This run uses the ASAP7 PDK with modified .lib files. The gates' delay, capacitance and power values were changed, so the results differ from those of the original ASAP7. The other PDK files (.lef, .gds, wire RC) are unchanged.

$ cat config.mk
export PLATFORM = asap7
export DESIGN_NAME = sfp_tx_link_ctrl_flat
export DESIGN_NICKNAME = d
export VERILOG_FILES = /design/src/rtl/sfp_tx_link_ctrl_if.sv /design/src/rtl/sfp_tx_link_ctrl.sv /design/src/flat_wrapper.sv
export SDC_FILE = /design/constraint.sdc
export NUM_CORES = 1
export LEC_CHECK = 0
export BC_NLDM_LIB_FILES = /design/modified/asap7sc7p5t_AO_RVT_FF_nldm_211120.lib /design/modified/asap7sc7p5t_INVBUF_RVT_FF_nldm_220122.lib /design/modified/asap7sc7p5t_OA_RVT_FF_nldm_211120.lib /design/modified/asap7sc7p5t_SIMPLE_RVT_FF_nldm_211120.lib /design/modified/asap7sc7p5t_SEQ_RVT_FF_nldm_220123.lib
export BUFFER_PORTS_ARGS = -buffer_cell BUFx4_ASAP7_75t_R
export CORE_MARGIN = 3
export CORE_UTILIZATION = 40
export CORNER = BC
export CTS_CLUSTER_SIZE = 8
export DETAILED_ROUTE_END_ITERATION = 10
export GPL_TIMING_DRIVEN = 0
export PLACE_DENSITY = 0.66
export SYNTH_ARGS = -nofsm -noshare
export SYNTH_HDL_FRONTEND = slang
export SYNTH_SLANG_ARGS = --single-unit
$ cat constraint.sdc
# times in ps, capacitances in fF
create_clock -name i_clk -period 650 [get_ports i_clk]
set_input_delay 130 -clock i_clk [delete_from_list [all_inputs] [get_ports i_clk]]
set_output_delay 130 -clock i_clk [all_outputs]
set_load 1 [all_outputs]
$ cat src/rtl/sfp_tx_link_ctrl_if.sv
// Pin and slot-timing bundle between the SFP transmit link sequencer and its surroundings.
// The sequencer uses the slave modport; the frame-slot/pin environment uses master.
interface sfp_tx_link_ctrl_if;
  logic       i_en;
  logic       i_clr_lockout;
  logic       i_slot_en;
  logic       i_sfp_tx_flt;
  logic       o_sfp_tx_dis;
  logic       o_drv_en;
  logic       o_send_comma;
  logic       o_data_valid;
  logic [2:0] o_state;
  logic [3:0] o_retry_cnt;
  logic       o_lockout;
  logic [1:0] o_tx_led;

  modport master (
    output i_en, i_clr_lockout, i_slot_en, i_sfp_tx_flt,
    input  o_sfp_tx_dis, o_drv_en, o_send_comma, o_data_valid,
    input  o_state, o_retry_cnt, o_lockout, o_tx_led
  );

  modport slave (
    input  i_en, i_clr_lockout, i_slot_en, i_sfp_tx_flt,
    output o_sfp_tx_dis, o_drv_en, o_send_comma, o_data_valid,
    output o_state, o_retry_cnt, o_lockout, o_tx_led
  );
endinterface

$ cat src/rtl/sfp_tx_link_ctrl.sv
// SFP transmit link bring-up / fault-recovery sequencer: power-up, warm-up, comma sync,
// run with periodic resync commas, filtered-fault retry with lockout.
module sfp_tx_link_ctrl #(
  parameter int unsigned P_DIS_SLOTS      = 100,
  parameter int unsigned P_WARM_SLOTS     = 1000,
  parameter int unsigned P_SYNC_FRAMES    = 16,
  parameter int unsigned P_COMMA_PERIOD   = 256,
  parameter int unsigned P_FLT_FILT       = 4,
  parameter int unsigned P_FLT_HOLD_SLOTS = 10000,
  parameter int unsigned P_STABLE_SLOTS   = 1000,
  parameter int unsigned P_MAX_RETRY      = 3
) (
  input logic               i_clk,
  input logic               i_res_n,
  sfp_tx_link_ctrl_if.slave link
);

  localparam int unsigned CntW = 16;
  localparam int unsigned FltW = $clog2(P_FLT_FILT + 1);

  typedef enum logic [2:0] {
    StDisabled = 3'd0,
    StPowerup  = 3'd1,
    StWarmup   = 3'd2,
    StSync     = 3'd3,
    StRun      = 3'd4,
    StFault    = 3'd5,
    StLockout  = 3'd6
  } state_e;

  state_e          state_q, state_d;
  logic [CntW-1:0] slot_cnt_q, slot_cnt_d;
  logic [CntW-1:0] stable_cnt_q, stable_cnt_d;
  logic [CntW-1:0] phase_q, phase_d;
  logic            comma_q, comma_d;
  logic [3:0]      retry_q, retry_d;
  logic [3:0]      retry_inc;
  logic [FltW-1:0] flt_cnt_q, flt_cnt_d;
  logic            flt_q, flt_d;
  logic            slot_en;
  logic            fault_entry;

  assign slot_en = link.i_slot_en;

  // Run-length of raw fault; flt_d is the filtered fault as it will be after this edge.
  always_comb begin
    flt_cnt_d = '0;
    if (link.i_sfp_tx_flt) begin
      flt_cnt_d = (flt_cnt_q == FltW'(P_FLT_FILT)) ? flt_cnt_q : flt_cnt_q + FltW'(1);
    end
    flt_d = (flt_cnt_d == FltW'(P_FLT_FILT));
  end

  assign retry_inc   = (retry_q == 4'hf) ? retry_q : retry_q + 4'd1;
  assign fault_entry = flt_d && (state_q == StWarmup || state_q == StSync || state_q == StRun);

  always_comb begin
    state_d      = state_q;
    slot_cnt_d   = slot_cnt_q;
    stable_cnt_d = (state_q == StRun) ? stable_cnt_q : '0;
    phase_d      = phase_q;
    comma_d      = comma_q;
    retry_d      = retry_q;

    if (!link.i_en && state_q != StLockout) begin
      state_d    = StDisabled;
      slot_cnt_d = '0;
    end else if (fault_entry) begin
      // Fault entry is immediate, not slot-aligned, and beats any slot transition.
      retry_d      = retry_inc;
      slot_cnt_d   = '0;
      stable_cnt_d = '0;
      state_d      = (retry_inc > 4'(P_MAX_RETRY)) ? StLockout : StFault;
    end else begin
      unique case (state_q)
        StDisabled: begin
          if (slot_en) begin
            state_d    = StPowerup;
            slot_cnt_d = '0;
          end
        end
        StPowerup: begin
          if (slot_en) begin
            if (slot_cnt_q == CntW'(P_DIS_SLOTS - 1)) begin
              state_d    = StWarmup;
              slot_cnt_d = '0;
            end else begin
              slot_cnt_d = slot_cnt_q + CntW'(1);
            end
          end
        end
        StWarmup: begin
          if (slot_en) begin
            if (slot_cnt_q == CntW'(P_WARM_SLOTS - 1)) begin
              state_d    = StSync;
              slot_cnt_d = '0;
            end else begin
              slot_cnt_d = slot_cnt_q + CntW'(1);
            end
          end
        end
        StSync: begin
          if (slot_en) begin
            if (slot_cnt_q == CntW'(P_SYNC_FRAMES - 1)) begin
              state_d    = StRun;
              slot_cnt_d = '0;
              phase_d    = CntW'(1);
              comma_d    = (P_COMMA_PERIOD == 1);
            end else begin
              slot_cnt_d = slot_cnt_q + CntW'(1);
            end
          end
        end
        StRun: begin
          if (slot_en) begin
            // phase_q is the 1-based position of the current slot within the comma period.
            phase_d = (phase_q >= CntW'(P_COMMA_PERIOD)) ? CntW'(1) : phase_q + CntW'(1);
            comma_d = (P_COMMA_PERIOD != 0) && (phase_d == CntW'(P_COMMA_PERIOD));
            if (stable_cnt_q != CntW'(P_STABLE_SLOTS)) begin
              stable_cnt_d = stable_cnt_q + CntW'(1);
            end
            if (stable_cnt_d == CntW'(P_STABLE_SLOTS)) begin
              retry_d = '0;
            end
          end
        end
        StFault: begin
          if (slot_en) begin
            if (flt_q) begin
              slot_cnt_d = '0;
            end else if (slot_cnt_q == CntW'(P_FLT_HOLD_SLOTS - 1)) begin
              state_d    = StPowerup;
              slot_cnt_d = '0;
            end else begin
              slot_cnt_d = slot_cnt_q + CntW'(1);
            end
          end
        end
        StLockout: begin
          if (link.i_clr_lockout) begin
            state_d    = StDisabled;
            slot_cnt_d = '0;
            retry_d    = '0;
          end
        end
        default: begin
          state_d    = StDisabled;
          slot_cnt_d = '0;
        end
      endcase
    end
  end

  always_ff @(posedge i_clk) begin
    if (!i_res_n) begin
      state_q      <= StDisabled;
      slot_cnt_q   <= '0;
      stable_cnt_q <= '0;
      phase_q      <= '0;
      comma_q      <= 1'b0;
      retry_q      <= '0;
      flt_cnt_q    <= '0;
      flt_q        <= 1'b0;
    end else begin
      state_q      <= state_d;
      slot_cnt_q   <= slot_cnt_d;
      stable_cnt_q <= stable_cnt_d;
      phase_q      <= phase_d;
      comma_q      <= comma_d;
      retry_q      <= retry_d;
      flt_cnt_q    <= flt_cnt_d;
      flt_q        <= flt_d;
    end
  end

  logic       tx_dis, drv_en, send_comma, data_valid, lockout;
  logic [1:0] tx_led;

  always_comb begin
    tx_dis     = 1'b1;
    drv_en     = 1'b0;
    send_comma = 1'b0;
    data_valid = 1'b0;
    lockout    = 1'b0;
    tx_led     = 2'b00;
    unique case (state_q)
      StDisabled: ;
      StPowerup:  tx_led = 2'b11;
      StWarmup: begin
        tx_dis = 1'b0;
        tx_led = 2'b11;
      end
      StSync: begin
        tx_dis     = 1'b0;
        drv_en     = 1'b1;
        send_comma = 1'b1;
        tx_led     = 2'b11;
      end
      StRun: begin
        tx_dis     = 1'b0;
        drv_en     = 1'b1;
        send_comma = comma_q;
        data_valid = ~comma_q;
        tx_led     = 2'b10;
      end
      StFault:   tx_led = 2'b01;
      StLockout: begin
        lockout = 1'b1;
        tx_led  = 2'b01;
      end
      default: ;
    endcase
  end

  assign link.o_sfp_tx_dis = tx_dis;
  // Raw fault drops the driver immediately, independent of the filter.
  assign link.o_drv_en     = drv_en & ~link.i_sfp_tx_flt;
  assign link.o_send_comma = send_comma;
  assign link.o_data_valid = data_valid;
  assign link.o_state      = state_q;
  assign link.o_retry_cnt  = retry_q;
  assign link.o_lockout    = lockout;
  assign link.o_tx_led     = tx_led;

endmodule

$ cat src/flat_wrapper.sv
// flat-port wrapper written by rule: the top's interface ports become plain ports
module sfp_tx_link_ctrl_flat 
#(
  parameter int unsigned P_DIS_SLOTS      = 100,
  parameter int unsigned P_WARM_SLOTS     = 1000,
  parameter int unsigned P_SYNC_FRAMES    = 16,
  parameter int unsigned P_COMMA_PERIOD   = 256,
  parameter int unsigned P_FLT_FILT       = 4,
  parameter int unsigned P_FLT_HOLD_SLOTS = 10000,
  parameter int unsigned P_STABLE_SLOTS   = 1000,
  parameter int unsigned P_MAX_RETRY      = 3
)
  (i_clk, i_res_n, link_i_en, link_i_clr_lockout, link_i_slot_en, link_i_sfp_tx_flt, link_o_sfp_tx_dis, link_o_drv_en, link_o_send_comma, link_o_data_valid, link_o_state, link_o_retry_cnt, link_o_lockout, link_o_tx_led);
  sfp_tx_link_ctrl_if link_i ();
  input logic i_clk;
  input logic i_res_n;
  input wire logic [$bits(link_i.i_en)-1:0] link_i_en;
  input wire logic [$bits(link_i.i_clr_lockout)-1:0] link_i_clr_lockout;
  input wire logic [$bits(link_i.i_slot_en)-1:0] link_i_slot_en;
  input wire logic [$bits(link_i.i_sfp_tx_flt)-1:0] link_i_sfp_tx_flt;
  output wire logic [$bits(link_i.o_sfp_tx_dis)-1:0] link_o_sfp_tx_dis;
  output wire logic [$bits(link_i.o_drv_en)-1:0] link_o_drv_en;
  output wire logic [$bits(link_i.o_send_comma)-1:0] link_o_send_comma;
  output wire logic [$bits(link_i.o_data_valid)-1:0] link_o_data_valid;
  output wire logic [$bits(link_i.o_state)-1:0] link_o_state;
  output wire logic [$bits(link_i.o_retry_cnt)-1:0] link_o_retry_cnt;
  output wire logic [$bits(link_i.o_lockout)-1:0] link_o_lockout;
  output wire logic [$bits(link_i.o_tx_led)-1:0] link_o_tx_led;
  assign link_i.i_en = link_i_en;
  assign link_i.i_clr_lockout = link_i_clr_lockout;
  assign link_i.i_slot_en = link_i_slot_en;
  assign link_i.i_sfp_tx_flt = link_i_sfp_tx_flt;
  assign link_o_sfp_tx_dis = link_i.o_sfp_tx_dis;
  assign link_o_drv_en = link_i.o_drv_en;
  assign link_o_send_comma = link_i.o_send_comma;
  assign link_o_data_valid = link_i.o_data_valid;
  assign link_o_state = link_i.o_state;
  assign link_o_retry_cnt = link_i.o_retry_cnt;
  assign link_o_lockout = link_i.o_lockout;
  assign link_o_tx_led = link_i.o_tx_led;
  sfp_tx_link_ctrl #(.P_DIS_SLOTS(P_DIS_SLOTS), .P_WARM_SLOTS(P_WARM_SLOTS), .P_SYNC_FRAMES(P_SYNC_FRAMES), .P_COMMA_PERIOD(P_COMMA_PERIOD), .P_FLT_FILT(P_FLT_FILT), .P_FLT_HOLD_SLOTS(P_FLT_HOLD_SLOTS), .P_STABLE_SLOTS(P_STABLE_SLOTS), .P_MAX_RETRY(P_MAX_RETRY)) u_core (.i_clk(i_clk), .i_res_n(i_res_n), .link(link_i));
endmodule
$ cat asap7_excerpts/config.mk
# From asap7/config.mk (excerpt)
# A value set with ?= is a default, which the design's own settings replace.
export DONT_USE_CELLS          = *x1p*_ASAP7* *xp*_ASAP7*
export DONT_USE_CELLS          += SDF* ICG*
export PLACE_DENSITY ?= 0.60
export MIN_ROUTING_LAYER       ?= M2
export MIN_CLK_ROUTING_LAYER   ?= M4
export MAX_ROUTING_LAYER       ?= M7
$ cat asap7_excerpts/tech.lef
# From asap7/lef/asap7_tech_1x_201209.lef (excerpt)
LAYER M2
  TYPE ROUTING ;
  DIRECTION HORIZONTAL ;
  WIDTH 0.018 ;
  PITCH 0.045 0.036 ;
END M2
LAYER M3
  TYPE ROUTING ;
  DIRECTION VERTICAL ;
  PITCH 0.036 ;
  WIDTH 0.018 ;
END M3
LAYER M4
  TYPE ROUTING ;
  DIRECTION HORIZONTAL ;
  PITCH 0.048 ;
  WIDTH 0.024 ;
END M4
LAYER M5
  TYPE ROUTING ;
  DIRECTION VERTICAL ;
  PITCH 0.048 ;
  WIDTH 0.024 ;
END M5
LAYER M6
  TYPE ROUTING ;
  DIRECTION HORIZONTAL ;
  PITCH 0.064 ;
  WIDTH 0.032 ;
END M6
LAYER M7
  TYPE ROUTING ;
  DIRECTION VERTICAL ;
  PITCH 0.064 ;
  WIDTH 0.032 ;
  TYPE ROUTING ;
  DIRECTION VERTICAL ;
END M7
# From asap7/lef/asap7sc7p5t_28_R_1x_220121a.lef (excerpt)
SITE asap7sc7p5t
  CLASS CORE ;
  SIZE 0.054 BY 0.270 ;
END asap7sc7p5t
$ cat asap7_excerpts/setRC.tcl
# From asap7/setRC.tcl (excerpt)
# kohm/um and fF/um, for estimates until the routed wires are extracted.
set_layer_rc -layer M2 -resistance 4.62311E-02 -capacitance 1.84542E-01
set_layer_rc -layer M3 -resistance 3.63251E-02 -capacitance 1.53955E-01
set_layer_rc -layer M4 -resistance 2.03083E-02 -capacitance 1.89434E-01
set_layer_rc -layer M5 -resistance 1.93005E-02 -capacitance 1.71593E-01
set_layer_rc -layer M6 -resistance 1.18619E-02 -capacitance 1.76146E-01
set_layer_rc -layer M7 -resistance 1.25311E-02 -capacitance 1.47030E-01
set_wire_rc -signal -resistance 3.23151E-02 -capacitance 1.73323E-01
set_wire_rc -clock -resistance 5.13971E-02 -capacitance 1.44549E-01
$ cat asap7_excerpts/modified/cells.lib
/* modified .lib: these are not the original PDK's values */
/* An excerpt, not the whole library; the values are the modified ones that the flow read. It holds,
   for a selection of cell families, the type with the most instances after synthesis of the first
   run. It also covers part of the worst setup path after layout of the first run. Delay tables are
   given for some arcs of that path, cut to the rows and columns near its slews and loads. Further
   tables are examples, with their first few index points only. Units and nominal conditions, the
   same in each file, are given once. Other cells, attributes and tables are omitted. */
/* /design/modified/asap7sc7p5t_AO_RVT_FF_nldm_211120.lib (modified) */
library (asap7sc7p5t_AO_RVT_FF_nldm_211120) {
  delay_model : table_lookup;
  capacitive_load_unit (1,ff);
  leakage_power_unit : "1pW";
  time_unit : "1ps";
  voltage_unit : "1V";
  input_threshold_pct_fall : 50;
  input_threshold_pct_rise : 50;
  nom_voltage : 0.77;
  output_threshold_pct_fall : 50;
  output_threshold_pct_rise : 50;
  slew_lower_threshold_pct_fall : 10;
  slew_lower_threshold_pct_rise : 10;
  slew_upper_threshold_pct_fall : 90;
  slew_upper_threshold_pct_rise : 90;
  lu_table_template (delay_template_7x7_x1) {
    variable_1 : input_net_transition;
    variable_2 : total_output_net_capacitance;
  }
  cell (AO21x1_ASAP7_75t_R) {
    area : 0.08748;
    leakage_power () {
      value : 64.7919;
    }
    pin (Y) {
      direction : output;
      function : "(A1 * A2) + (B)";
      timing () {
        related_pin : "A1";
        timing_sense : positive_unate;
        timing_type : combinational;
        cell_rise (delay_template_7x7_x1) {
          index_1 ("5, 10");
          index_2 ("0.72, 1.44, 2.88");
          values ( \
            "16.3663, 19.3855, 24.7935", \
            "17.5317, 20.5558, 25.9565" \
          );
        }
      }
    }
    pin (A1) {
      direction : input;
      capacitance : 0.520807;
      rise_capacitance : 0.520807;
      fall_capacitance : 0.513741;
    }
    pin (A2) {
      direction : input;
      capacitance : 0.532705;
      rise_capacitance : 0.532705;
      fall_capacitance : 0.532561;
    }
    pin (B) {
      direction : input;
      capacitance : 0.532949;
      rise_capacitance : 0.526527;
      fall_capacitance : 0.532949;
    }
  }
}
/* /design/modified/asap7sc7p5t_INVBUF_RVT_FF_nldm_220122.lib (modified) */
library (asap7sc7p5t_INVBUF_RVT_FF_nldm_211120) {
  lu_table_template (delay_template_7x7_x1) {
    variable_1 : input_net_transition;
    variable_2 : total_output_net_capacitance;
  }
  cell (BUFx2_ASAP7_75t_R) {
    area : 0.0729;
    leakage_power () {
      value : 85.239;
    }
    pin (Y) {
      direction : output;
      function : "A";
      timing () {
        related_pin : "A";
        timing_sense : positive_unate;
        timing_type : combinational;
        cell_fall (delay_template_7x7_x1) {
          index_1 ("5, 10, 20, 40");
          index_2 ("5.76, 11.52");
          values ( \
            "23.111, 31.372", \
            "25.0272, 33.2857", \
            "28.7603, 36.9685", \
            "34.7259, 43.0419" \
          );
        }
      }
    }
    pin (A) {
      direction : input;
      capacitance : 0.709762;
      rise_capacitance : 0.709762;
      fall_capacitance : 0.709348;
    }
  }
  cell (BUFx4_ASAP7_75t_R) {
    area : 0.10206;
    pin (Y) {
      direction : output;
      function : "A";
      timing () {
        related_pin : "A";
        timing_sense : positive_unate;
        timing_type : combinational;
        cell_fall (delay_template_7x7_x1) {
          index_1 ("20, 40, 80");
          index_2 ("2.88, 5.76, 11.52");
          values ( \
            "28.4668, 31.557, 36.6409", \
            "35.8603, 39.0147, 44.1427", \
            "46.4054, 49.7963, 55.1077" \
          );
        }
      }
    }
    pin (A) {
      direction : input;
      capacitance : 0.715818;
      rise_capacitance : 0.715818;
      fall_capacitance : 0.715231;
    }
  }
  cell (INVx1_ASAP7_75t_R) {
    area : 0.04374;
    leakage_power () {
      value : 49.9028;
    }
    pin (Y) {
      direction : output;
      function : "!A";
      timing () {
        related_pin : "A";
        timing_sense : negative_unate;
        timing_type : combinational;
        cell_fall (delay_template_7x7_x1) {
          index_1 ("20, 40, 80");
          index_2 ("2.88, 5.76");
          values ( \
            "14.0717, 20.8242", \
            "18.3204, 26.7049", \
            "23.5406, 34.9144" \
          );
        }
      }
    }
    pin (A) {
      direction : input;
      capacitance : 0.676879;
      rise_capacitance : 0.676841;
      fall_capacitance : 0.676879;
    }
  }
}
/* /design/modified/asap7sc7p5t_OA_RVT_FF_nldm_211120.lib (modified) */
library (asap7sc7p5t_OA_RVT_FF_nldm_211120) {
  lu_table_template (delay_template_7x7_x1) {
    variable_1 : input_net_transition;
    variable_2 : total_output_net_capacitance;
  }
  power_lut_template (power_template_7x7_x1) {
    variable_1 : input_transition_time;
    variable_2 : total_output_net_capacitance;
  }
  cell (OA21x2_ASAP7_75t_R) {
    area : 0.10206;
    leakage_power () {
      value : 107.738;
    }
    pin (Y) {
      direction : output;
      function : "(A1 * B) + (A2 * B)";
      timing () {
        related_pin : "A1";
        timing_sense : positive_unate;
        timing_type : combinational;
        cell_rise (delay_template_7x7_x1) {
          index_1 ("5, 10, 20");
          index_2 ("1.44, 2.88");
          values ( \
            "26.984, 31.3499", \
            "29.5054, 33.8724", \
            "34.3395, 38.6616" \
          );
        }
      }
      internal_power () {
        related_pin : "B";
        when : "(!A1 * A2)";
        rise_power (power_template_7x7_x1) {
          index_1 ("5, 10");
          index_2 ("1.44, 2.88");
          values ( \
            "0.28743, 0.300732", \
            "0.27962, 0.292039" \
          );
        }
      }
    }
    pin (A1) {
      direction : input;
      capacitance : 0.599806;
      rise_capacitance : 0.591816;
      fall_capacitance : 0.599806;
    }
    pin (A2) {
      direction : input;
      capacitance : 0.629035;
      rise_capacitance : 0.629035;
      fall_capacitance : 0.628968;
    }
    pin (B) {
      direction : input;
      capacitance : 0.617231;
      rise_capacitance : 0.617231;
      fall_capacitance : 0.610374;
    }
  }
}
/* /design/modified/asap7sc7p5t_SIMPLE_RVT_FF_nldm_211120.lib (modified) */
library (asap7sc7p5t_SIMPLE_RVT_FF_nldm_250407) {
  lu_table_template (delay_template_7x7) {
    variable_1 : input_net_transition;
    variable_2 : total_output_net_capacitance;
  }
  power_lut_template (power_template_7x7) {
    variable_1 : input_transition_time;
    variable_2 : total_output_net_capacitance;
  }
  cell (AND3x1_ASAP7_75t_R) {
    area : 0.08748;
    cell_leakage_power : 76.7339;
    leakage_power () {
      value : 76.7339;
    }
    pin (Y) {
      direction : output;
      function : "(A * B * C)";
      timing () {
        related_pin : "A";
        timing_sense : positive_unate;
        timing_type : combinational;
        cell_rise (delay_template_7x7) {
          index_1 ("5, 10, 20");
          index_2 ("0.72, 1.44");
          values ( \
            "21.4861, 24.9781", \
            "23.199, 26.6716", \
            "26.5944, 30.0853" \
          );
        }
      }
    }
    pin (A) {
      direction : input;
      capacitance : 0.842785;
      rise_capacitance : 0.841624;
      fall_capacitance : 0.842785;
    }
    pin (B) {
      direction : input;
      capacitance : 0.790057;
      rise_capacitance : 0.790057;
      fall_capacitance : 0.775646;
    }
    pin (C) {
      direction : input;
      capacitance : 0.832588;
      rise_capacitance : 0.832588;
      fall_capacitance : 0.817187;
    }
  }
  cell (NAND2x1_ASAP7_75t_R) {
    area : 0.08748;
    cell_leakage_power : 64.9903;
    leakage_power () {
      value : 64.9903;
    }
    pin (Y) {
      direction : output;
      function : "(!A) + (!B)";
      timing () {
        related_pin : "A";
        timing_sense : negative_unate;
        timing_type : combinational;
        cell_rise (delay_template_7x7) {
          index_1 ("20, 40");
          index_2 ("2.88, 5.76");
          values ( \
            "20.828, 29.3616", \
            "27.6165, 37.1739" \
          );
        }
      }
      timing () {
        related_pin : "B";
        timing_sense : negative_unate;
        timing_type : combinational;
        cell_rise (delay_template_7x7) {
          index_1 ("80, 160");
          index_2 ("2.88, 5.76, 11.52");
          values ( \
            "34.0595, 47.4121, 67.7864", \
            "46.8362, 64.4091, 91.3285" \
          );
        }
      }
    }
    pin (A) {
      direction : input;
      capacitance : 1.24083;
      rise_capacitance : 1.24083;
      fall_capacitance : 1.20211;
    }
    pin (B) {
      direction : input;
      capacitance : 1.24263;
      rise_capacitance : 1.24078;
      fall_capacitance : 1.24263;
    }
  }
  cell (NOR2x1_ASAP7_75t_R) {
    area : 0.08748;
    cell_leakage_power : 59.6348;
    leakage_power () {
      value : 59.6348;
    }
    pin (Y) {
      direction : output;
      function : "(!A * !B)";
      timing () {
        related_pin : "B";
        timing_sense : negative_unate;
        timing_type : combinational;
        cell_fall (delay_template_7x7) {
          index_1 ("10, 20, 40");
          index_2 ("5.76, 11.52, 23.04");
          values ( \
            "33.9148, 57.3687, 104.054", \
            "39.3948, 62.933, 109.718", \
            "49.9697, 74.1655, 120.983" \
          );
        }
      }
      internal_power () {
        related_pin : "B";
        rise_power (power_template_7x7) {
          index_1 ("5, 10, 20");
          index_2 ("0.72, 1.44, 2.88");
          values ( \
            "0.431255, 0.441221, 0.449237", \
            "0.420174, 0.428439, 0.439331", \
            "0.418216, 0.42241, 0.429356" \
          );
        }
      }
    }
    pin (A) {
      direction : input;
      capacitance : 1.19838;
      rise_capacitance : 1.15803;
      fall_capacitance : 1.19838;
    }
    pin (B) {
      direction : input;
      capacitance : 1.21461;
      rise_capacitance : 1.21461;
      fall_capacitance : 1.21245;
    }
  }
  cell (OR3x1_ASAP7_75t_R) {
    area : 0.08748;
    cell_leakage_power : 100.473;
    leakage_power () {
      value : 100.473;
    }
    pin (Y) {
      direction : output;
      function : "(A) + (B) + (C)";
      timing () {
        related_pin : "A";
        timing_sense : positive_unate;
        timing_type : combinational;
        cell_rise (delay_template_7x7) {
          index_1 ("5, 10, 20");
          index_2 ("0.72, 1.44");
          values ( \
            "11.8828, 14.3587", \
            "13.5567, 16.0357", \
            "15.8432, 18.3579" \
          );
        }
      }
    }
    pin (A) {
      direction : input;
      capacitance : 0.692917;
      rise_capacitance : 0.692917;
      fall_capacitance : 0.691615;
    }
    pin (B) {
      direction : input;
      capacitance : 0.649978;
      rise_capacitance : 0.637548;
      fall_capacitance : 0.649978;
    }
    pin (C) {
      direction : input;
      capacitance : 0.685044;
      rise_capacitance : 0.671153;
      fall_capacitance : 0.685044;
    }
  }
  cell (XNOR2x2_ASAP7_75t_R) {
    area : 0.16038;
    cell_leakage_power : 166.714;
    leakage_power () {
      value : 166.714;
    }
    pin (Y) {
      direction : output;
      function : "(A * B) + (!A * !B)";
      timing () {
        related_pin : "A";
        timing_sense : non_unate;
        timing_type : combinational;
        cell_rise (delay_template_7x7) {
          index_1 ("5, 10, 20");
          index_2 ("1.44, 2.88, 5.76");
          values ( \
            "29.6515, 32.8939, 38.7151", \
            "31.3037, 34.5538, 40.3692", \
            "34.1954, 37.4414, 43.2718" \
          );
        }
      }
    }
    pin (A) {
      direction : input;
      capacitance : 0.909082;
      rise_capacitance : 0.903697;
      fall_capacitance : 0.909082;
    }
    pin (B) {
      direction : input;
      capacitance : 0.852046;
      rise_capacitance : 0.852046;
      fall_capacitance : 0.771302;
    }
  }
}
/* /design/modified/asap7sc7p5t_SEQ_RVT_FF_nldm_220123.lib (modified) */
library (asap7sc7p5t_SEQ_RVT_FF_nldm_220123) {
  lu_table_template (delay_template_7x7) {
    variable_1 : input_net_transition;
    variable_2 : total_output_net_capacitance;
  }
  power_lut_template (passive_power_template_7x1) {
    variable_1 : input_transition_time;
  }
  cell (DFFHQNx1_ASAP7_75t_R) {
    area : 0.2916;
    leakage_power () {
      value : 138.642;
    }
    pin (QN) {
      direction : output;
      function : "IQN";
      timing () {
        related_pin : "CLK";
        timing_sense : non_unate;
        timing_type : rising_edge;
        cell_fall (delay_template_7x7) {
          index_1 ("10, 20, 40");
          index_2 ("0.72, 1.44, 2.88");
          values ( \
            "36.4457, 40.3025, 46.5426", \
            "39.3779, 43.2357, 49.4693", \
            "43.6247, 47.4706, 53.7028" \
          );
        }
      }
    }
    pin (CLK) {
      direction : input;
      capacitance : 0.469809;
      rise_capacitance : 0.465704;
      fall_capacitance : 0.469809;
      internal_power () {
        when : "(!D * !QN)";
        fall_power (passive_power_template_7x1) {
          index_1 ("5, 10, 20");
          values ( \
            "0.562052, 0.557515, 0.553478" \
          );
        }
      }
    }
    pin (D) {
      direction : input;
      capacitance : 0.559215;
      rise_capacitance : 0.559215;
      fall_capacitance : 0.55733;
    }
    ff (IQN,IQNN) {
      clocked_on : "CLK";
      next_state : "!D";
    }
  }
}
# results with the modified .lib
# Yosys cells after proc, flatten, opt, wreduce, memory -nomap -nowiden
# Index checks and enable logic that the tools add are counted.
[classes] order_cmp=2 addsub=5 eq_ne=39 mul=0 bitwise=7 shift=0 n_reduce_logical=18 n_div=0 n_mux=59
[ops] op="$mux W16" count=25
[ops] op="$pmux W16 S7" count=1
[ops] op="$add A16 B1 Y16 const B" count=3
[ops] op="$mux W3" count=14
[ops] op="$eq A16 B10 Y1 const B" count=2
[ops] op="$pmux W16 S2" count=1
[ops] op="$ne A3 B2 Y1 const B" count=10
[ops] op="$pmux W3 S7" count=1
[ops] op="$mux W4" count=5
[ops] op="$eq A16 B14 Y1 const B" count=1
[ops] op="$eq A16 B4 Y1 const B" count=1
[ops] op="$eq A16 B7 Y1 const B" count=1
[ops] op="$eq A16 B9 Y1 const B" count=1
[ops] op="$ge A16 B9 Y1 const B" count=1
[ops] op="$ne A16 B10 Y1 const B" count=1
[ops] op="$ne A2 B2 Y1 const B" count=8
[ops] op="$eq A3 B3 Y1 const B" count=5
[ops] op="$reduce_and A12 Y1" count=1
[ops] op="$reduce_or A3 Y1" count=3
[ops] op="$pmux W4 S2" count=1
[ops] op="$mux W1" count=7
[ops] op="$reduce_and A7 Y1" count=1
[ops] op="$eq A3 B2 Y1 const B" count=2
[ops] op="$ne A3 B1 Y1 const B" count=2
[ops] op="21 further kinds" count=32
[word_totals] latchBits=0 elab_cells=138 n_memories=0 input_bits=6 output_inout_bits=14 register_bits=60 ramBits=0 mem_bits_ro=0

# Depth between registers and ports, before layout
# Gate-level depths: netlist of the first run.
[depth] word_depth=12 ltp_mapped=11 depth_no_buf=8

# Worst setup path after synthesis of the first run
# OpenSTA, ideal clock, no wires.
[synth_timing] kind="register to register" startpoint="register u_core.stable_cnt_q[0]" endpoint="register u_core.retry_q[1] (netlist: u_core.link.o_retry_cnt[1])" arrival_time_ps=387.0 required_time_ps=643.2 synth_period_minus_slack_ps=393.8 path_stages_with_launch=10 setup_time_ps=6.8 path_slack_ps=256.2 cell_sequence="DFFHQNx1 -> OR5x1 -> OR5x1 -> OR4x1 -> XNOR2x1 -> OR5x1 -> OA21x2 -> AO21x1 -> AO32x1 -> BUFx3"
[synth_between] elab_chain_len=9
[synth_rtl] item="start: declaration" line_no="sfp_tx_link_ctrl.sv:33" rtl="logic [CntW-1:0] stable_cnt_q, stable_cnt_d;"
[synth_rtl] item="start signal: assignment" line_no="sfp_tx_link_ctrl.sv:167" rtl="stable_cnt_q <= stable_cnt_d;"
[synth_rtl] item="$add A16 B1 Y16, or another cell as far along" line_no="sfp_tx_link_ctrl.sv:120" rtl="stable_cnt_d = stable_cnt_q + CntW'(1);"
[synth_rtl] item="$mux W16 (*)" line_no="sfp_tx_link_ctrl.sv:119" rtl="if (stable_cnt_q != CntW'(P_STABLE_SLOTS)) begin"
[synth_rtl] item="$mux W16 (*)" line_no="sfp_tx_link_ctrl.sv:115" rtl="if (slot_en) begin"
[synth_rtl] item="$mux W16 (*)" line_no="sfp_tx_link_ctrl.sv:75" rtl="unique case (state_q)"
[synth_rtl] item="$mux W16 (*)" line_no="sfp_tx_link_ctrl.sv:68" rtl="end else if (fault_entry) begin"
[synth_rtl] item="$mux W16 (*)" line_no="sfp_tx_link_ctrl.sv:65" rtl="if (!link.i_en && state_q != StLockout) begin"
[synth_rtl] item="$eq A16 B10 Y1 (*)" line_no="sfp_tx_link_ctrl.sv:122" rtl="if (stable_cnt_d == CntW'(P_STABLE_SLOTS)) begin"
[synth_rtl] item="$ne A3 B2 Y1 (no line) (*)"
[synth_rtl] item="$reduce_and A5 Y1 (no line) (*)"
[synth_rtl] item="end signal: assignment" line_no="sfp_tx_link_ctrl.sv:170" rtl="retry_q <= retry_d;"
[synth_rtl] item="end: declaration" line_no="sfp_tx_link_ctrl.sv:36" rtl="logic [3:0] retry_q, retry_d;"
# Every way passes the cells marked *; elsewhere a longest branch is shown, timed or not. The select of a mux whose other input is x is not followed.
# A chain may end at the register's enable or synchronous reset.

# Final worst setup path of the first run
[layout_timing] startpoint="register u_core.state_q[0] (netlist: u_core.link.o_state[0])" endpoint="output link_o_data_valid"
[layout_between] elab_chain_len=2
[layout_rtl] item="start: declaration" line_no="sfp_tx_link_ctrl.sv:31" rtl="state_e state_q, state_d;"
[layout_rtl] item="start signal: assignment" line_no="sfp_tx_link_ctrl.sv:156" rtl="state_q <= StDisabled;"
[layout_rtl] item="start signal: assignment" line_no="sfp_tx_link_ctrl.sv:165" rtl="state_q <= state_d;"
[layout_rtl] item="$eq A3 B3 Y1" line_no="sfp_tx_link_ctrl.sv:186" rtl="unique case (state_q)"
[layout_rtl] item="$mux W1" line_no="sfp_tx_link_ctrl.sv:186"
[layout_rtl] item="end: declaration" line_no="flat_wrapper.sv:24" rtl="output wire logic [$bits(link_i.o_data_valid)-1:0] link_o_data_valid;"
# No other way between the ends.

# Use of the excerpt's cells after synthesis of the first run
[synth_cells_by_type] cell_type="DFFHQNx1" count=52 area_um2=15.163
[synth_cells_by_type] cell_type="OA21x2" count=43 area_um2=4.389
[synth_cells_by_type] cell_type="NOR2x1" count=41 area_um2=3.587
[synth_cells_by_type] cell_type="AND3x1" count=40 area_um2=3.499
[synth_cells_by_type] cell_type="INVx1" count=35 area_um2=1.531
[synth_cells_by_type] cell_type="NAND2x1" count=19 area_um2=1.662
[synth_cells_by_type] cell_type="OR3x1" count=18 area_um2=1.575
[synth_cells_by_type] cell_type="AO21x1" count=14 area_um2=1.225
[synth_cells_by_type] cell_type="BUFx2" count=13 area_um2=0.948
[synth_cells_by_type] cell_type="XNOR2x2" count=9 area_um2=1.443
[synth_cells_by_type] cell_type="types not in the excerpt (19)" count=111 area_um2=12.495
[synth_cells_by_type] cell_type="total" count=395 area_um2=47.516

# Worst setup path after layout of the first run, arc by arc
# With extracted wires. A load is pins plus wire; the timer also models wire resistance, so a delay can differ from the table's value at that load.
[layout_launch] kind="register to output" launch_clock_arrival_ps=54.7
[layout_path_arcs] cell_type="DFFHQNx1" arc="CLK->QN" edge_in_out="rise->fall" wire_delay_in_ps=0.0 input_slew_ps=26.7 load_cap_fF=1.30 arc_delay_ps=43.9
[layout_path_arcs] cell_type="BUFx2" arc="A->Y" edge_in_out="fall->fall" wire_delay_in_ps=0.1 input_slew_ps=17.8 load_cap_fF=8.37 arc_delay_ps=31.4
[layout_path_arcs] cell_type="NAND2x1" arc="A->Y" edge_in_out="fall->rise" wire_delay_in_ps=0.4 input_slew_ps=29.6 load_cap_fF=3.61 arc_delay_ps=26.2
[layout_path_arcs] cell_type="NOR2x1" arc="B->Y" edge_in_out="rise->fall" wire_delay_in_ps=0.4 input_slew_ps=33.9 load_cap_fF=7.49 arc_delay_ps=53.3
[layout_path_arcs] cell_type="NAND2x1" arc="B->Y" edge_in_out="fall->rise" wire_delay_in_ps=1.5 input_slew_ps=82.2 load_cap_fF=5.80 arc_delay_ps=47.4
[layout_path_arcs] cell_type="INVx1" arc="A->Y" edge_in_out="rise->fall" wire_delay_in_ps=0.8 input_slew_ps=59.7 load_cap_fF=3.22 arc_delay_ps=22.0
[layout_path_arcs] cell_type="BUFx4" arc="A->Y" edge_in_out="fall->fall" wire_delay_in_ps=0.2 input_slew_ps=28.6 load_cap_fF=1.41 arc_delay_ps=30.0
[layout_capture] arrival_time_ps=312.4 required_time_ps=520.0 path_slack_ps=207.6

# results with the modified .lib
==> impl_metrics.csv, run 1 <==
group,metric,value,unit
sta,fmax,2260,MHz
clock_network,cts_hold_buf,0,
global_route,m3_usage,7.62,%
cells_and_area,syn_to_final_growth,11.3,%
route,dr.pass1.iters,2,
flow_run,cap_violations,0,
clock_network,clock-sinks,52,
route,ant_nets,0,
clock_network,cts_setup_buffers,0,
setup_path,end_kind,"primary output",
floorplanning,die-area,286,µm²
sta,max-slew-margin-rel,72.4,%
floorplanning,start_util,41.6,%
global_route,grt_busiest_layer,"M2",
pwr,pwr_density_cell,3860,nW/µm²
floorplanning,core_area,114,µm²
logic_synthesis,yosys-top-cells-area,"DFFHQNx1 (32%), OA21x2 (9.2%), NOR2x1 (7.5%), AND3x1 (7.4%), AND2x2 (3.9%)",
logic_synthesis,avgSynthCellArea,0.120,µm²
pwr,p_leak,0.0360,µW
cells_and_area,num_antenna_cells,0,
global_route,grt_use_total,4.00,%
cells_and_area,regArea,15.2,µm²
cells_and_area,design_area,52.9,µm²
min_path,min_delay_path_depth,1,
sta,fin_crit_sh,68.1,%
setup_path,path_class,"reg2out",
route,vias_per_cell,7.04,
setup_path,worst-path-stages,6,
sta,final_max_slew_viol_count,0,
setup_path,worst-path-buf-inv,3,
logic_synthesis,synthArstFlopShare,0,%
logic_synthesis,syn_nets,401,
setup_path,worstPathRequired,520,ps
cells_and_area,fillers,610,
route,wl_m3,439,µm
global_route,overflow,0,
logic_synthesis,ys_seq_area_share,31.9,%
logic_synthesis,synth_cells,395,
floorplanning,io_pins,20,
global_route,grt_use_m2,8.89,%
placement,gp_congestion,0.504,
sta,rsz0062_at_grt,"no",
logic_synthesis,yosysMostFrequentCell,"DFFHQNx1",
sta,finalHoldViolCount,0,
route,wl,941,µm
logic_synthesis,yosys.area.top_type,"DFFHQNx1",
cells_and_area,multiInputGateArea,29.8,µm²
setup_path,rr_worst_depth,8,
logic_synthesis,syn_area,47.5,µm²
route,drc,0,
setup_path,crit_family,"simple AND/OR/NAND/NOR gates",
setup_path,worst_path_max_delay_cell,"NOR2x1",
setup_path,cp_common_cell,"NAND2x1",
logic_synthesis,ys_ff_latch,52,
route,dr_total_vias,3520,
placement,hpwl,707,µm
min_path,hp-class,"reg2reg",
run_status,status,"finished clean",
logic_synthesis,yosys-top-cells-count,"DFFHQNx1 (52), OA21x2 (43), NOR2x1 (41)",
global_route,grt_pass1_wl,1.51,mm
clock_network,cts_tree,"built",
logic_synthesis,yosys_warnings,1,
clock_network,cts_resized,0,
clock_network,ctsHtreeMaxLevel,2,
setup_path,slowest_delay,53,ps
cells_and_area,drive_gt1_share,33.9,%
setup_path,cp_cell_sequence,"BUFx2 > NAND2x1 > NOR2x1 > NAND2x1 > INVx1 > BUFx4",
global_route,grt_pass1_vias,3191,
sta,clock_skew,3.84,ps
floorplanning,die_y,16.9,µm
sta,holdWs,57.0,ps
global_route,grt_util_m4,1.74,%
logic_synthesis,yosysTopAreaCellShare,31.9,%
route,drt_iter0_drc,76,
global_route,grt_max_degree,18,
floorplanning,die_w,16.9,µm
setup_path,cp_data_arrival_time,312,ps
sta,setup_viol,0,
cells_and_area,nets,427,
clock_network,cts_buffer_depth,2,
placement,placed_area,51.7,µm²
route,m4_wirelength,82,µm
pwr,ir_worst_vdd,1880,µV
clock_network,clk_latency,56,ps
pwr,power.total,204,µW
route,wl_per_cell,1.88,µm
clock_network,clkTransAtPathRegs,27,ps
logic_synthesis,synth_flop_cell,"DFFHQNx1",
route,wl_m2,395,µm
clock_network,cts_made_buffers,5,
sta,tightest_slew,88.2,ps
floorplanning,rows,39,
logic_synthesis,synth_cell_types,29,
placement,io_buffers,19,
clock_network,cts_root_buf,"BUFx4",
sta,min_period,442,ps
sta,fin_setup_tns,0,ps
setup_path,cp-start-kind,"flip-flop",
setup_path,cp_max_fo,10,
==> metal layers <==
metal | vias to the layer above | share of wire, %
M7 | - | 0
M6 | 0 | 0
M5 | 0 | 2.6
M4 | 18 | 8.7
M3 | 141 | 47
M2 | 1932 | 42
M1 | 1429 | -
==> where the power goes <==
group	switching [µW]	total (µW)	internal, µW
clock	41.3	81.4	40.1
combinational	15.4	28.6	13.1
sequential	1.06	94.1	93.0
total	57.8	204	146
==> area by class of cell <==
class | instances | area share [%]
Buffer | 14 | 1.96
Clock buffer | 7 | 2.01
Clock inverter | 1 | 0.165
Inverter | 35 | 2.89
Multi-Input combinational cell | 294 | 56.3
Sequential cell | 52 | 28.7
Tap cell | 78 | 4.30
Timing Repair Buffer | 19 | 3.67
==> stage by stage <==
step	utilization (%)	setup slack, ps	instances
6_report	46.3	208	500
5_1_grt	46.3	193	500
4_1_cts	46.3	208	500
3_5_place_dp	45.3	227	492
3_3_place_gp	45.3	228	492
2_1_floorplan	-	256	395
==> cells by family (layout without fill, tap and decap cells) <==
kind of cell / count (synthesis) / after routing / synth area share, %
flops: 52 / 52 / 31.9
buf+inv: 49 / 76 / 5.40
compound gates: 91 / 91 / 20.7
xor+xnor: 18 / 18 / 6.11
simple gates: 185 / 185 / 35.9
==> worst register-to-register path, stage delays in order, from the launching register on <==
cell      delay [ps]
DFFHQNx1          63
OR5x1             62
OR5x1             58
OR4x1             42
XNOR2x1           28
OR5x1             46
OA21x2            46
OAI21x1           22
OA211x2           38
==> flip-flops by register name (all words and copies together) (netlist names) <==
| name | cells |
|---|---|
| u_core.slot_cnt_q | 16 |
| u_core.stable_cnt_q | 16 |
| u_core.phase_q | 9 |
| u_core.link.o_retry_cnt | 4 |
| u_core.flt_cnt_q | 3 |
| u_core.link.o_state | 3 |
| u_core.flt_q | 1 |
==> layout by cell type, fill, tap and decap left out, types with 2 or more instances in the layout <==
master	count
OA21x2	43
OR5x1	5
INVx1	35
AND2x2	21
AND3x1	40
NOR2x1	41
AOI22x1	2
NAND2x1	19
AO32x1	2
BUFx4	24
OR3x1	18
OA211x2	10
AOI21x1	4
OR2x2	10
NAND3x1	3
AO21x1	14
AND4x1	15
XOR2x2	8
XNOR2x2	9
AND5x1	2
OR4x1	10
BUFx2	13
OAI21x1	13
DFFHQNx1	52
==> worst paths after layout <==
kind / start / endpoint / slack (ps)
worst min-delay path: u_core.flt_cnt_q[1]$_SDFF_PN0_ / u_core.flt_cnt_q[0]$_SDFF_PN0_ / 57
worst min register to register: u_core.flt_cnt_q[1]$_SDFF_PN0_ / u_core.flt_cnt_q[0]$_SDFF_PN0_ / 57
worst max-delay path: u_core.link.o_state[0]$_SDFFE_PP0P_ / link_o_data_valid / 208
worst max register to register: u_core.stable_cnt_q[0]$_SDFF_PN0_ / u_core.link.o_retry_cnt[3]$_SDFFE_PN0P_ / 235
(Power assumes the default switching activity.)
==> run 2: changes to the inputs <==
--- a/config.mk
+++ b/config.mk
@@ -13,7 +13,7 @@
 export CTS_CLUSTER_SIZE = 8
 export DETAILED_ROUTE_END_ITERATION = 10
 export GPL_TIMING_DRIVEN = 0
-export PLACE_DENSITY = 0.66
+export PLACE_DENSITY = 0.68
 export SYNTH_ARGS = -nofsm -noshare
 export SYNTH_HDL_FRONTEND = slang
 export SYNTH_SLANG_ARGS = --single-unit
==> constraint.sdc (replaced) <==
# times in ps, capacitances in fF
create_clock -name i_clk -period 360 [get_ports i_clk]
set_input_delay 72 -clock i_clk [delete_from_list [all_inputs] [get_ports i_clk]]
set_output_delay 72 -clock i_clk [all_outputs]
set_load 1 [all_outputs]
# results with the modified .lib
==> run 2 against run 1 <==
Effect of this change: the run now ends with negative setup slack unresolved; die area did not move; sequential share of layout area decreased by 0.55 points; global-route usage barely moved; critical path depth increased by 2; combinational power is 86% higher; sequential power is 81% higher; non-clock buffer count is 14 higher; final area up 2.7%; largest cell class unchanged.
==> impl_metrics.csv, run 2 (synthesis results as in run 1) <==
group,metric,value,unit
route,ant_nets,0,
setup_path,worstPathRequired,404,ps
placement,hpwl,702,µm
clock_network,cts_root_buf,"BUFx4",
sta,fmax,2680,MHz
cells_and_area,final_common_cell,"DFFHQNx1",
floorplanning,die_y,16.9,µm
sta,min_period,373,ps
floorplanning,rows,39,
sta,max-slew-margin-rel,72.3,%
clock_network,clk_latency,54,ps
cells_and_area,nets,441,
floorplanning,core_area,114,µm²
placement,placed_area,51.8,µm²
route,dr.pass1.iters,4,
run_status,status,"complete, but fails checks",
sta,final_max_slew_viol_count,0,
sta,setup_viol,2,
global_route,grt_use_total,3.97,%
clock_network,cts_hold_buf,0,
cells_and_area,drive_gt1_share,39.2,%
cells_and_area,design_area,54.3,µm²
route,dr_total_vias,3614,
cells_and_area,num_antenna_cells,0,
setup_path,regToRegSetupSlack,-13,ps
placement,placedCellCount,492,
floorplanning,io_pins,20,
clock_network,cts_made_buffers,5,
setup_path,cp_data_arrival_time,417,ps
cells_and_area,syn_to_final_growth,14.3,%
route,wl,948,µm
global_route,grt_pass1_wl,1.51,mm
clock_network,cts_tree,"built",
clock_network,clock-sinks,52,
setup_path,path_class,"reg2reg",
cells_and_area,stdcell_count,514,
route,wl_per_cell,1.84,µm
route,vias_per_cell,7.03,
flow_run,cap_violations,0,
cells_and_area,finish.utilization,47.5,%
sta,fin_crit_sh,104,%
floorplanning,die_w,16.9,µm
setup_path,end_kind,"flip-flop",
global_route,grt_pass1_vias,3205,
global_route,overflow,0,
sta,tightest_slew,88.5,ps
cells_and_area,largest_registers,"u_core.slot_cnt_q: 16 flops, u_core.stable_cnt_q: 16 flops, u_core.phase_q: 9 flops",
pwr,ir_worst_vdd,2500,µV
floorplanning,start_util,41.6,%
run_status,violations,"negative setup slack",
setup_path,cp-start-kind,"flip-flop",
clock_network,cts_buffer_depth,2,
route,drc,0,
pwr,p_leak,0.0386,µW
cells_and_area,fillers,586,
sta,finalWorstSetupSlack,-13.2,ps
placement,gp_congestion,0.522,
floorplanning,die-area,286,µm²
cells_and_area,layout_common_cells,"DFFHQNx1 (44), OA21x2 (43), NOR2x1 (39), AND3x1 (39), INVx1 (35)",
placement,io_buffers,19,
sta,clock_skew,3.63,ps
pwr,pwr_density_cell,6280,nW/µm²
global_route,grt_max_degree,16,
setup_path,cp_max_fo,5,
min_path,hp-class,"in2reg",
sta,rsz0062_at_grt,"yes",
route,drt_iter0_drc,129,
clock_network,clkTransAtPathRegs,25,ps
clock_network,ctsHtreeMaxLevel,2,
sta,finalHoldViolCount,0,
run 2: where the power goes:
group	switching, µW	internal [µW]
Clock	67.7	50.5
Combinational	28.4	24.9
Sequential	1.79	168
Total	97.8	243
run 2: critical path: stages, from the launching register on:
cell      delay (ps)
DFFHQNx2          58
OR4x1             39
OR5x1             53
OR4x1             41
OA21x2            29
OR5x1             40
OA21x2            46
OAI21x1           19
OA211x2           36
run 2: area by class of cell:
| type | count | area (µm²) | area share, % |
|---|---|---|---|
| inverters | 35 | 1.53 | 2.82 |
| well taps | 78 | 2.27 | 4.19 |
| repair buffers | 34 | 3.25 | 5.98 |
| flip-flops and latches | 52 | 15.3 | 28.1 |
| multi-input cells | 294 | 30.0 | 55.3 |
| plain buffers | 13 | 1.08 | 1.99 |
| clock buffers | 8 | 0.860 | 1.58 |
run 2: worst paths after layout:
check                                     start                                      end  depth (start not counted)
min reg2reg  u_core.slot_cnt_q[11]$_SDFFE_PP0P_       u_core.slot_cnt_q[11]$_SDFFE_PP0P_                          2
max           u_core.stable_cnt_q[9]$_SDFF_PN0_  u_core.link.o_retry_cnt[3]$_SDFFE_PN0P_                          8
max reg2reg   u_core.stable_cnt_q[9]$_SDFF_PN0_  u_core.link.o_retry_cnt[3]$_SDFFE_PN0P_                          8
min                           link_i_sfp_tx_flt           u_core.flt_cnt_q[2]$_SDFF_PN0_                          2
run 2: what timing repair did:
item,in CTS,in global routing
gates resized for setup,10,7
endpoints found under the setup margin,16,15
pin swaps,7,9
setup buffers,6,9
run 2: routing by layer:
layer | GRT usage (%) | wire [µm] | vias up
M5 | 0.834 | 13 | 0
M6 | 0 | 0 | 0
M7 | 0 | 0 | -
M3 | 8.28 | 477 | 173
M1 | - | - | 1457
M2 | 8.37 | 375 | 1964
M4 | 1.66 | 82 | 20
run 2: stage by stage:
step                TNS, ps  worst slack [ps]  hold slack, ps  power (µW)
finish                -16.5             -13.2            43.1         341
detailed placement     -255             -43.2            57.4         228
floorplan             -42.6             -22.7            53.4         217
CTS                   -27.5             -18.6            41.9         342
global placement       -253             -43.5            55.5         228
global route          -35.2             -21.8            40.1         352
